File: src/rtl/mul_pkg.sv
// Shared types and defaults for the shift-add multiplier core.
package mul_pkg;

    // Controller state: waiting for an operand pair, or iterating over multiplier bits.
    typedef enum logic {
        IDLE = 1'b0,
        RUN  = 1'b1
    } state_e;

    // Operand width used when the instantiating level does not override N.
    localparam int MUL_N_DEFAULT = 4;

endpackage : mul_pkg

File: src/rtl/mul_core.sv
// Sequential unsigned N x N shift-add multiplier, one multiplier bit per clock,
// with a start/busy/done handshake and a 2N-bit registered product.
// Optional build macro: MUL_EARLY_EXIT_EN -- finish as soon as the remaining
// shifted multiplier is zero instead of always iterating N times.
module mul_core
    import mul_pkg::*;
#(
    parameter int N = MUL_N_DEFAULT
) (
    input  logic           clk,
    input  logic           rst_n,
    input  logic           start,
    input  logic [N-1:0]   a,
    input  logic [N-1:0]   b,
    output logic           busy,
    output logic           done,
    output logic [2*N-1:0] y
);

    localparam int CW = $clog2(N + 1);

    state_e           state_q,  state_d;
    logic [2*N-1:0]   mcand_q,  mcand_d;
    logic [N-1:0]     mplier_q, mplier_d;
    logic [2*N-1:0]   acc_q,    acc_d;
    logic [CW-1:0]    cnt_q,    cnt_d;
    logic [2*N-1:0]   y_q,      y_d;
    logic             done_q,   done_d;

    logic [2*N-1:0]   acc_sum;
    logic             last_iter;

    // Partial-product add for the current multiplier LSB and the end-of-run test.
    always_comb begin
        acc_sum   = acc_q + (mplier_q[0] ? mcand_q : '0);
`ifdef MUL_EARLY_EXIT_EN
        // After this edge's shift the multiplier is mplier_q >> 1; stop when nothing is left.
        last_iter = (cnt_q == CW'(1)) || (mplier_q[N-1:1] == '0);
`else
        last_iter = (cnt_q == CW'(1));
`endif
    end

    // Next-state and datapath update: accept in IDLE, one shift-add step per edge in RUN.
    always_comb begin
        state_d  = state_q;
        mcand_d  = mcand_q;
        mplier_d = mplier_q;
        acc_d    = acc_q;
        cnt_d    = cnt_q;
        y_d      = y_q;
        done_d   = 1'b0;
        unique case (state_q)
            IDLE: begin
                if (start) begin
                    mcand_d  = {{N{1'b0}}, a};
                    mplier_d = b;
                    acc_d    = '0;
                    cnt_d    = CW'(N);
                    state_d  = RUN;
                end
            end
            RUN: begin
                acc_d    = acc_sum;
                mcand_d  = mcand_q << 1;
                mplier_d = mplier_q >> 1;
                cnt_d    = cnt_q - CW'(1);
                if (last_iter) begin
                    y_d     = acc_sum;
                    done_d  = 1'b1;
                    state_d = IDLE;
                end
            end
            default: state_d = IDLE;
        endcase
    end

    // State and datapath registers; reset clears everything, aborting any run in flight.
    always_ff @(posedge clk or negedge rst_n) begin
        if (!rst_n) begin
            state_q  <= IDLE;
            mcand_q  <= '0;
            mplier_q <= '0;
            acc_q    <= '0;
            cnt_q    <= '0;
            y_q      <= '0;
            done_q   <= 1'b0;
        end else begin
            state_q  <= state_d;
            mcand_q  <= mcand_d;
            mplier_q <= mplier_d;
            acc_q    <= acc_d;
            cnt_q    <= cnt_d;
            y_q      <= y_d;
            done_q   <= done_d;
        end
    end

    assign busy = (state_q == RUN);
    assign done = done_q;
    assign y    = y_q;

endmodule : mul_core

File: config.mk
export PLATFORM = ihp-sg13g2
export DESIGN_NAME = mul_core
export DESIGN_NICKNAME = d
export VERILOG_FILES = /design/src/rtl/mul_pkg.sv /design/src/rtl/mul_core.sv
export SDC_FILE = /design/constraint.sdc
export NUM_CORES = 1
export LEC_CHECK = 0
export BUFFER_PORTS_ARGS = -buffer_cell sg13g2_buf_2
export CORE_ASPECT_RATIO = 1.1
export CORE_UTILIZATION = 32
export CTS_BUF_LIST = sg13g2_buf_8 sg13g2_buf_16
export CTS_CLUSTER_DIAMETER = 60
export DETAILED_ROUTE_END_ITERATION = 16
export PLACE_DENSITY_LB_ADDON = 0.25
export SYNTH_ARGS = -nofsm -noshare
export SYNTH_HDL_FRONTEND = slang
export SYNTH_SLANG_ARGS = --single-unit
File: constraint.sdc
create_clock -name clk -period 3.44 [get_ports clk]
set_input_delay 0.172 -clock clk [delete_from_list [all_inputs] [get_ports clk]]
set_output_delay 0.172 -clock clk [all_outputs]
set_load 0.01 [all_outputs]
# After elaboration in Yosys (flattened, before gate mapping)
# Index checks and enable logic that the tools add are counted.
# W data, S select, Z words.
dict set report word_totals {
  output_inout_bits 10
  inputBits 11
  register_bits 33
  wordCells 27
}
dict set report op_classes {
  muxes 14
  eq_ne 2
  n_reduce_logical 1
  bitwise_logic 1
  n_addsub 2
}
# op count
set ops {}
lappend ops {{$pmux W8 S2} 2}
lappend ops {{$mux W8} 3}
lappend ops {{$add A8 B8 Y8} 1}
lappend ops {{$pmux W4 S2} 1}
lappend ops {{$pmux W3 S2} 1}
lappend ops {{$mux W1} 4}
lappend ops {{$mux W4} 1}
lappend ops {{$eq A3 B1 Y1 const B} 1}
lappend ops {{$mux W3} 1}
lappend ops {{$sub A3 B1 Y3 const B} 1}
lappend ops {{$ne A2 B2 Y1 const B} 1}
lappend ops {{$pmux W1 S2} 1}
lappend ops {{$reduce_and A2 Y1} 1}
lappend ops {{$not A1 Y1} 1}

# Depth between registers and ports, before layout
# Gate-level depths: netlist of run 1.
dict set report logic_depth {
  depth_word 3
  ltp_mapped 7
  mapped_depth_nobuf 6
}

# Worst setup path after synthesis of run 1
# No wires, ideal clock.
dict set report synth_timing {
  kind {register to register}
  startpoint {register acc_q[3]}
  endpoint {register acc_q[7]}
  setup_slack_ps 2115
  arrival_ps 1207
  stages_incl_launch_ff 7
  n_path_buf 0
  setup_ps 118
  path_cell_list {dfrbpq_1 > and2_2 > or3_2 > or2_1 > a221oi_1 > mux2_1 > mux2_1}
}
dict set report synth_via {
  elab_chain_cells 2
}
# item line_no
set synth_rtl {}
lappend synth_rtl {{start, declared} mul_core.sv:25} ;# logic [2*N-1:0] acc_q, acc_d;
lappend synth_rtl {{start signal, assigned} mul_core.sv:84} ;# acc_q <= '0;
lappend synth_rtl {{start signal, assigned} mul_core.sv:92} ;# acc_q <= acc_d;
lappend synth_rtl {{$add A8 B8 Y8} mul_core.sv:35} ;# acc_sum = acc_q + (mplier_q[0] ? mcand_q : '0);
lappend synth_rtl {{$pmux W8 S2} mul_core.sv:53} ;# unique case (state_q)
# No other way between the ends.
# A chain may end at the register's enable or synchronous reset.

# Worst setup path in the final report of run 1
dict set report layout_timing {
  startpoint {register mplier_q[0]}
  endpoint {register acc_q[7]}
}
dict set report layout_via {
  elab_chain_cells 3
}
# item line_no
set layout_rtl {}
lappend layout_rtl {{start, declared} mul_core.sv:24} ;# logic [N-1:0] mplier_q, mplier_d;
lappend layout_rtl {{start signal, assigned} mul_core.sv:91} ;# mplier_q <= mplier_d;
lappend layout_rtl {{$mux W8} mul_core.sv:35}
lappend layout_rtl {{$add A8 B8 Y8} mul_core.sv:35}
lappend layout_rtl {{$pmux W8 S2} mul_core.sv:53}
# No other way between the ends.

==> run metrics, run 1 <==
WS Path Type=flop to flop; initial antenna violation count=0; synth warn=1; post-DP HPWL=4.98 mm; run status=completed; area of the multi-input gates=0.00170 mm²; CTS Buf Count=9; Gate power share=0.260; clock root cell=buf_8; Max Used Layer=Metal4; ratio of cells with drive above 1 in the final layout=0.120; internal power=1.07 mW; leakage=427 nW; post-synthesis compound-gate area fraction=0.173; Clock transition at path regs=0.03 ns; Num Clock Sinks=33; final hold vios=0; switching share of power=0.289; hold depth=3; Die Area=0.0196 mm²; number of synthesized register bits=33; Synth Flop Type=dfrbpq_1; DR vias=1720; Peak VDD IR=2320 µV; simple-gate share of the synthesized area=0.251; # nets final=282; GPL Wtd Cong=0.486; proportion of synthesized area in mux cells=0.0154; Clock Skew=0.00516 ns; CP Max Fanout=7; Netlist cell types=28; main combinational cell family by area after synthesis=simple AND/OR/NAND/NOR gates; Slew headroom=0.839; IO Count=21; post-synthesis sequential area ratio=0.458; Avg WL per Cell=24.3 µm; final critical-path required period=1.50 ns; Pre-antenna DRT Iters=4; average size of a mapped cell=15.1 µm²; port bufs=20; CP Data Arrival Time=1.56 ns; Routed WL=6.70 mm; antenna fix cells=0; pwr/cell area=380 mW/mm²; Rows=28; Routed Metal2 length=3.87 mm; xor and xnor area share after synthesis=0.0411; largest net degree at the start of global routing=9; register area=0.00162 mm²; TritonCTS clock tree=built; Worst Setup End Kind=flop; slew at the pin closest to its max-slew limit=0.403 ns; first-pass GRT wire length=11.1 mm; RR Endpoint=acc_q[7]; synthesized netlist cell count=234; DR WL Metal3=2.70 mm; Final setup violation count=0; fillers=694; Max Slew Vio Count=0; Clock Latency Late Sink=0.17 ns; vias in the first global route=1714; DIE WIDTH=135 µm; Switch Pwr=0.436 mW; Final TNS setup=0 ns; post-layout power=1.51 mW; Post-CTS Hold Buffers=0; CTS resizes=0; hold path start=a[0]; synth cell count leaders=dfrbpq_1 (33), nand2_1 (30), o21ai_1 (24); Max-Cap Viols=0; crit start category=flop; count leader, synth=dfrbpq_1; Mapped Area=0.00353 mm²; Syn Nets=245; Vias/cell=6.23; Die Span Y=145 µm; RSZ-0062 raised after global routing=false; Initial Util=0.334; DRC=0; Seq pwr share=0.532; Hold WC Path Type=input port to flop; total gr overflow=0; Max Root-Sink Buffers=2; max-fanout violation count=0; Detailed Route Iter0 Violations=126; fin crit share=0.437; Fmax=0.665 GHz; R2R depth=6; Layout area overhead=12.4%; WP data required=3.49 ns; core area=0.0106 mm²; FF-to-FF setup slack=1.94 ns; Metal4 WL=117 µm; setup bufs post-CTS=0; Hold EP=mcand_q[0]; ANT nets after route=0; tap cells=0; Synth area leader=dfrbpq_1; worst r2r src=mplier_q[0]; clock share of power=0.208; top-area cell type share of the netlist area=0.458; H-tree depth=3; synth top area cells=dfrbpq_1 (46%), nand2_1 (6.2%), o21ai_1 (6.2%); global-route total usage across every layer=0.0514
-- layout by cell type (no fill, tap or decap) --
master / count
a21o_1: 9
a21oi_1: 16
a221oi_1: 4
a22oi_1: 7
and2_1: 7
and2_2: 1
and3_1: 1
and4_1: 1
buf_1: 20
buf_2: 20
buf_8: 9
dfrbpq_1: 33
inv_1: 22
mux2_1: 3
nand2_1: 30
nand2b_1: 2
nand3_1: 13
nand3b_1: 6
nand4_1: 7
nor2_1: 13
nor2b_1: 2
nor3_1: 9
nor4_1: 2
o21ai_1: 24
or2_1: 2
or3_2: 3
xnor2_1: 4
xor2_1: 6
-- how the worst max path moves through the flow --
stage | start | endpoint | slack [ns] | cells after the start
floorplan | acc_q[3] | acc_q[7] | 2.11 | 6
global placement | mcand_q[0] | acc_q[5] | 1.98 | 6
detailed placement | mcand_q[0] | acc_q[5] | 1.93 | 6
CTS | mcand_q[0] | acc_q[5] | 1.91 | 6
global route | mcand_q[0] | y[5] | 1.74 | 6
finish | mplier_q[0] | acc_q[7] | 1.94 | 6
-- layer usage --
| metal | track usage | up-vias |
|---|---|---|
| Metal1 | - | 923 |
| Metal2 | 0.140 | 774 |
| Metal3 | 0.0723 | 23 |
| Metal4 | 0 | 0 |
| Metal5 | 0 | - |
-- cell type report --
cell class / instances / share of cell area
clock buffer: 9 / 0.0534
clock inverter: 7 / 0.00959
inverter: 15 / 0.0206
multi-input combinational: 172 / 0.427
sequential: 33 / 0.407
timing repair buffer: 40 / 0.0822
-- stage by stage --
stage	std cells	setup WS (ns)	utilization	hold slack (ns)	area, µm²
after floorplan	234	2.11	-	0.268	3530
after global placement	260	1.98	0.352	0.273	3720
after detailed placement	260	1.93	0.352	0.276	3720
after CTS	276	1.91	0.376	0.170	3970
after global routing	276	1.74	0.376	0.172	3970
final	276	1.94	0.376	0.178	3970
-- power groups by stage --
| stage | combinational, mW | sequential (mW) | clock, mW |
|---|---|---|---|
| 2_1_floorplan | 0.293 | 0.788 | 0 |
| 3_3_place_gp | 0.389 | 0.807 | 0 |
| 3_5_place_dp | 0.395 | 0.808 | 0 |
| 4_1_cts | 0.398 | 0.804 | 0.321 |
| 5_1_grt | 0.448 | 0.819 | 0.341 |
| 6_report | 0.393 | 0.803 | 0.314 |
-- registers in the layout (all words and copies together) (netlist names) --
signal,cells
acc_q,8
busy,1
cnt_q,3
done,1
mcand_q,8
mplier_q,4
y,8
-- critical path, cell delays in order (launching register included) --
cell	delay (ns)
dfrbpq_1	0.26
inv_1	0.13
a221oi_1	0.26
a21oi_1	0.12
a221oi_1	0.25
mux2_1	0.24
mux2_1	0.13
-- cells by family after synthesis --
group,Yosys count
buffers and inverters,29
AND/OR/NAND/NOR,99
flip-flops,33
AO/OA/AOI/OAI,60
XOR/XNOR,10
multiplexers,3
No activity file was read; power rests on OpenSTA's default activity.
==> run 2: changes to the inputs <==
- clock period: 3.44 -> 1.5 ns (I/O delays scaled with it)
==> run metrics, run 2 (synthesis gave the netlist of run 1 again) <==
run status=completed (unchanged); crit start category=flop (unchanged); Clock Skew=0.00413 ns (was 0.00516 ns); Die Area=0.0196 mm² (unchanged); ANT nets after route=0 (unchanged); slew at the pin closest to its max-slew limit=0.264 ns (was 0.403 ns); max-fanout violation count=0 (unchanged); switching share of power=0.285 (was 0.289); Critical Path Max Stage Delay=0.24 ns (was 0.26 ns); total gr overflow=0 (unchanged); Max-Cap Viols=0 (unchanged); vias in the first global route=1834 (was 1714); Slew headroom=0.895 (was 0.839); DR WL Metal3=2.56 mm (was 2.70 mm); CP Data Arrival Time=1.40 ns (was 1.56 ns); Final setup violation count=0 (unchanged); ratio of cells with drive above 1 in the final layout=0.123 (was 0.120); global-route total usage across every layer=0.0487 (was 0.0514); Initial Util=0.334 (unchanged); Fmax=0.730 GHz (was 0.665 GHz); Pre-antenna DRT Iters=4 (unchanged); CP Max Fanout=8 (was 7); initial antenna violation count=0 (unchanged); Routed Metal2 length=3.67 mm (was 3.87 mm); GPL Wtd Cong=0.487 (was 0.486); pwr/cell area=856 mW/mm² (was 380 mW/mm²); Die Span Y=145 µm (unchanged); Gate power share=0.259 (was 0.260); antenna fix cells=0 (unchanged); Post-Place Cells=267 (was 260); Max Root-Sink Buffers=2 (unchanged); RSZ-0062 raised after global routing=false (unchanged); most frequent cells in the layout=dfrbpq_1 (33), nand2_1 (30), buf_1 (27), o21ai_1 (24) (was dfrbpq_1 (33), nand2_1 (30), o21ai_1 (24), inv_1 (22)); internal power=2.47 mW (was 1.07 mW); WP data required=1.53 ns (was 3.49 ns); commonest non-fill, non-tap cell in the layout=dfrbpq_1 (unchanged); leakage=424 nW (was 427 nW); CTS Buf Count=9 (unchanged); clock share of power=0.207 (was 0.208); Avg WL per Cell=22.3 µm (was 24.3 µm); most used cell, CP=a221oi_1; Max Slew Vio Count=0 (unchanged); CTS resizes=0 (unchanged); fillers=686 (was 694); # nets final=291 (was 282); tap cells=0 (unchanged); IO Count=21 (unchanged); fin crit share=0.913 (was 0.437); Layout area overhead=14.4% (was 12.4%); Max Used Layer=Metal4 (unchanged); port bufs=20 (unchanged); Rows=28 (unchanged); Peak VDD IR=5800 µV (was 2320 µV); Final Util=0.382 (was 0.376); Num Clock Sinks=33 (unchanged); Switch Pwr=0.985 mW (was 0.436 mW); non-filler cells, final=285 (was 276); DRC=0 (unchanged); Worst Setup End Kind=flop (unchanged); final critical-path required period=1.37 ns (was 1.50 ns); CP cell instances=a21o_1, a221oi_1, buf_2, or3_2, a221oi_1, a21oi_1, o21ai_1 (was inv_1, a221oi_1, a21oi_1, a221oi_1, mux2_1, mux2_1); first-pass GRT wire length=10.9 mm (was 11.1 mm); WS Path Type=flop to flop (unchanged); core area=0.0106 mm² (unchanged); Detailed Route Iter0 Violations=92 (was 126); clock root cell=buf_8 (unchanged); Slowest cell on crit path=a221oi_1 (was dfrbpq_1); Vias/cell=5.99 (was 6.23); Seq pwr share=0.534 (was 0.532); setup bufs post-CTS=0 (unchanged); Clock Latency Late Sink=0.17 ns (about the same); DIE WIDTH=135 µm (unchanged); H-tree depth=3 (unchanged); DR vias=1708 (was 1720); Routed WL=6.35 mm (was 6.70 mm); final hold vios=0 (unchanged); Metal4 WL=122 µm (was 117 µm); post-DP HPWL=4.81 mm (was 4.98 mm); largest net degree at the start of global routing=9 (unchanged); Post-CTS Hold Buffers=0 (unchanged); Hold WC Path Type=input port to flop (unchanged); TritonCTS clock tree=built (unchanged); Final TNS setup=0 ns (unchanged); Clock transition at path regs=0.03 ns (about the same)
==> run 2: cell count changes in the layout (fill, tap and decap cells not counted) <==
cell / before / now
buf_1: 20 / 27
buf_2: 20 / 22
==> run 2: per-stage QoR <==
step	hold WS [ns]	setup slack [ns]	total power, mW	cell area (µm²)
finish	0.0800	0.130	3.46	4040
global route	0.0739	0.0291	3.69	4040
CTS	0.0739	0.118	3.49	4020
detailed placement	0.255	0.128	2.76	3770
global placement	0.254	0.163	2.75	3770
floorplan	0.172	0.175	2.48	3530
==> run 2: power groups by stage <==
stage,Clock (mW),Sequential [mW],Combinational (mW)
after floorplan,0,1.81,0.672
after global placement,0,1.85,0.895
after detailed placement,0,1.86,0.895
after CTS,0.734,1.85,0.900
after global routing,0.774,1.89,1.02
final,0.718,1.85,0.895
==> run 2: per-layer routing <==
| metal | GRT usage | vias to the layer above |
|---|---|---|
| Metal1 | - | 942 |
| Metal2 | 0.125 | 740 |
| Metal5 | 0 | - |
| Metal4 | 0 | 0 |
| Metal3 | 0.0743 | 26 |
==> run 2: area by class of cell <==
class / count / area (µm²) / share of cell area
clock buffers: 9 / 212 / 0.0525
clock inverters: 7 / 38.1 / 0.00943
inverters: 15 / 81.6 / 0.0202
multi-input cells: 172 / 1700 / 0.420
flip-flops and latches: 33 / 1620 / 0.400
repair buffers: 49 / 396 / 0.0979
==> run 2: worst paths after layout <==
| kind | start | endpoint | slack (ns) | cells past startpoint |
|---|---|---|---|---|
| max | acc_q[0] | acc_q[6] | 0.13 | 7 |
| min | a[0] | mcand_q[0] | 0.08 | 3 |
| max reg2reg | acc_q[0] | acc_q[6] | 0.13 | 7 |
| min reg2reg | y[3] | y[3] | 0.28 | 2 |
| max in group asynchronous | rst_n | y[4] | 0.96 | 3 |
| min in group asynchronous | rst_n | mcand_q[4] | 0.14 | 1 |
==> run 2: critical path, delay by kind of cell, from the launching register on <==
| kind | cells | cell delay [ns] |
|---|---|---|
| AOI/OAI and AO/OA | 5 | 0.69 |
| DFF | 1 | 0.22 |
| and+or+nand+nor | 1 | 0.19 |
| buffers and inverters | 1 | 0.13 |
==> run 3: changes to the inputs <==
- RECOVER_POWER: default -> 100
==> run metrics, run 3 (synthesis gave the netlist of run 1 again) <==
R2R depth=7 (unchanged); max-fanout violation count=0 (unchanged); post-layout power=3.44 mW (was 3.46 mW); pwr/cell area=857 mW/mm² (was 856 mW/mm²); Slew headroom=0.892 (was 0.895); global-route total usage across every layer=0.0487 (unchanged); DRC=0 (unchanged); Num Clock Sinks=33 (unchanged); commonest non-fill, non-tap cell in the layout=buf_1 (was dfrbpq_1); DR WL Metal3=2.56 mm (unchanged); DIE WIDTH=135 µm (unchanged); most frequent cells in the layout=buf_1 (39), dfrbpq_1 (33), nand2_1 (30), o21ai_1 (24), inv_1 (22) (was dfrbpq_1 (33), nand2_1 (30), buf_1 (27), o21ai_1 (24)); vias in the first global route=1834 (unchanged); Die Span Y=145 µm (unchanged); final critical-path required period=1.37 ns (about the same); Fmax=0.730 GHz (about the same); ANT nets after route=0 (unchanged); Clock transition at path regs=0.03 ns (about the same); Layout area overhead=13.8% (was 14.4%); worst r2r src=acc_q[0] (unchanged); first-pass GRT wire length=10.9 mm (unchanged); Avg WL per Cell=22.3 µm (about the same); Final TNS setup=0 ns (unchanged); slew at the pin closest to its max-slew limit=0.271 ns (was 0.264 ns); tap cells=0 (unchanged); initial antenna violation count=0 (unchanged); antenna fix cells=0 (unchanged); Rows=28 (unchanged); CTS Buf Count=9 (unchanged); Pre-antenna DRT Iters=4 (unchanged); fin crit share=0.913 (about the same); RR Endpoint=acc_q[6] (unchanged); clock root cell=buf_8 (unchanged); DR vias=1706 (was 1708); run status=completed (unchanged); Metal4 WL=139 µm (was 122 µm); Max Used Layer=Metal4 (unchanged); Vias/cell=5.99 (about the same); CP Data Arrival Time=1.40 ns (about the same); leakage=424 nW (about the same); Routed WL=6.36 mm (was 6.35 mm); hold path start=a[0] (unchanged); RSZ-0062 raised after global routing=false (unchanged); post-DP HPWL=4.81 mm (unchanged); port bufs=20 (unchanged); total gr overflow=0 (unchanged); core area=0.0106 mm² (unchanged); Clock Latency Late Sink=0.17 ns (about the same); FF-to-FF setup slack=0.13 ns (about the same); Peak VDD IR=5800 µV (about the same); Max Root-Sink Buffers=2 (unchanged); Final setup violation count=0 (unchanged); Max Slew Vio Count=0 (unchanged); crit start category=flop (unchanged); WP data required=1.53 ns (about the same); Routed Metal2 length=3.66 mm (was 3.67 mm); largest net degree at the start of global routing=9 (unchanged); GPL Wtd Cong=0.487 (unchanged); final hold vios=0 (unchanged); TritonCTS clock tree=built (unchanged); Hold WC Path Type=input port to flop (unchanged); ratio of cells with drive above 1 in the final layout=0.0807 (was 0.123); Hold EP=mcand_q[0] (unchanged); Final Util=0.380 (was 0.382); IO Count=21 (unchanged); Max-Cap Viols=0 (unchanged); # nets final=291 (unchanged); hold depth=3 (unchanged); WS Path Type=flop to flop (unchanged); H-tree depth=3 (unchanged); Detailed Route Iter0 Violations=111 (was 92); CP Max Fanout=8 (unchanged); Clock Skew=0.00431 ns (was 0.00413 ns); Initial Util=0.334 (unchanged); Die Area=0.0196 mm² (unchanged); Worst Setup End Kind=flop (unchanged)
## run 3: metal layers
metal,GRT usage,vias up
Metal5,0,-
Metal4,0,0
Metal2,0.125,738
Metal1,-,942
Metal3,0.0743,26
## run 3: final cells by class
type | count | area (µm²)
Sequential cell | 33 | 1620
Inverter | 15 | 81.6
Multi-Input combinational cell | 172 | 1700
Fill cell | 688 | 6550
Clock inverter | 7 | 38.1
Timing Repair Buffer | 49 | 374
Clock buffer | 9 | 212
## run 3: through the flow
| stage | hold slack [ns] | cells | cell area, µm² | setup WS, ns |
|---|---|---|---|---|
| final | 0.0800 | 285 | 4020 | 0.130 |
| after global routing | 0.0739 | 285 | 4020 | 0.0235 |
| after CTS | 0.0739 | 283 | 4020 | 0.118 |
| after detailed placement | 0.255 | 267 | 3770 | 0.128 |
| after global placement | 0.254 | 267 | 3770 | 0.163 |
| after floorplan | 0.172 | 234 | 3530 | 0.175 |
## run 3: how the worst max path moves through the flow
stage | from | end | slack (ns)
floorplan | acc_q[3] | acc_q[7] | 0.17
global placement | acc_q[0] | y[5] | 0.16
detailed placement | acc_q[3] | acc_q[7] | 0.13
CTS | acc_q[0] | y[5] | 0.12
global route | acc_q[0] | y[5] | 0.02
finish | acc_q[0] | acc_q[6] | 0.13
## run 3: timing repair
item | CTS | global route
setup buffers | 0 | 2
gates resized for setup | 0 | 0
hold buffers | 0 | 0
endpoints found under the setup margin | 0 | 2
## run 3: worst max-delay path, stage by stage, from the launching register on
cell      delay, ns
dfrbpq_1       0.22
a21o_1         0.14
a221oi_1       0.08
buf_2          0.14
or3_2          0.19
a221oi_1       0.24
a21oi_1        0.12
o21ai_1        0.11
## run 3: where the power goes
group	switching, mW	internal, mW	total [mW]
Combinational	0.513	0.364	0.877
Sequential	0.208	1.64	1.85
Clock	0.265	0.454	0.719
Total	0.986	2.46	3.44
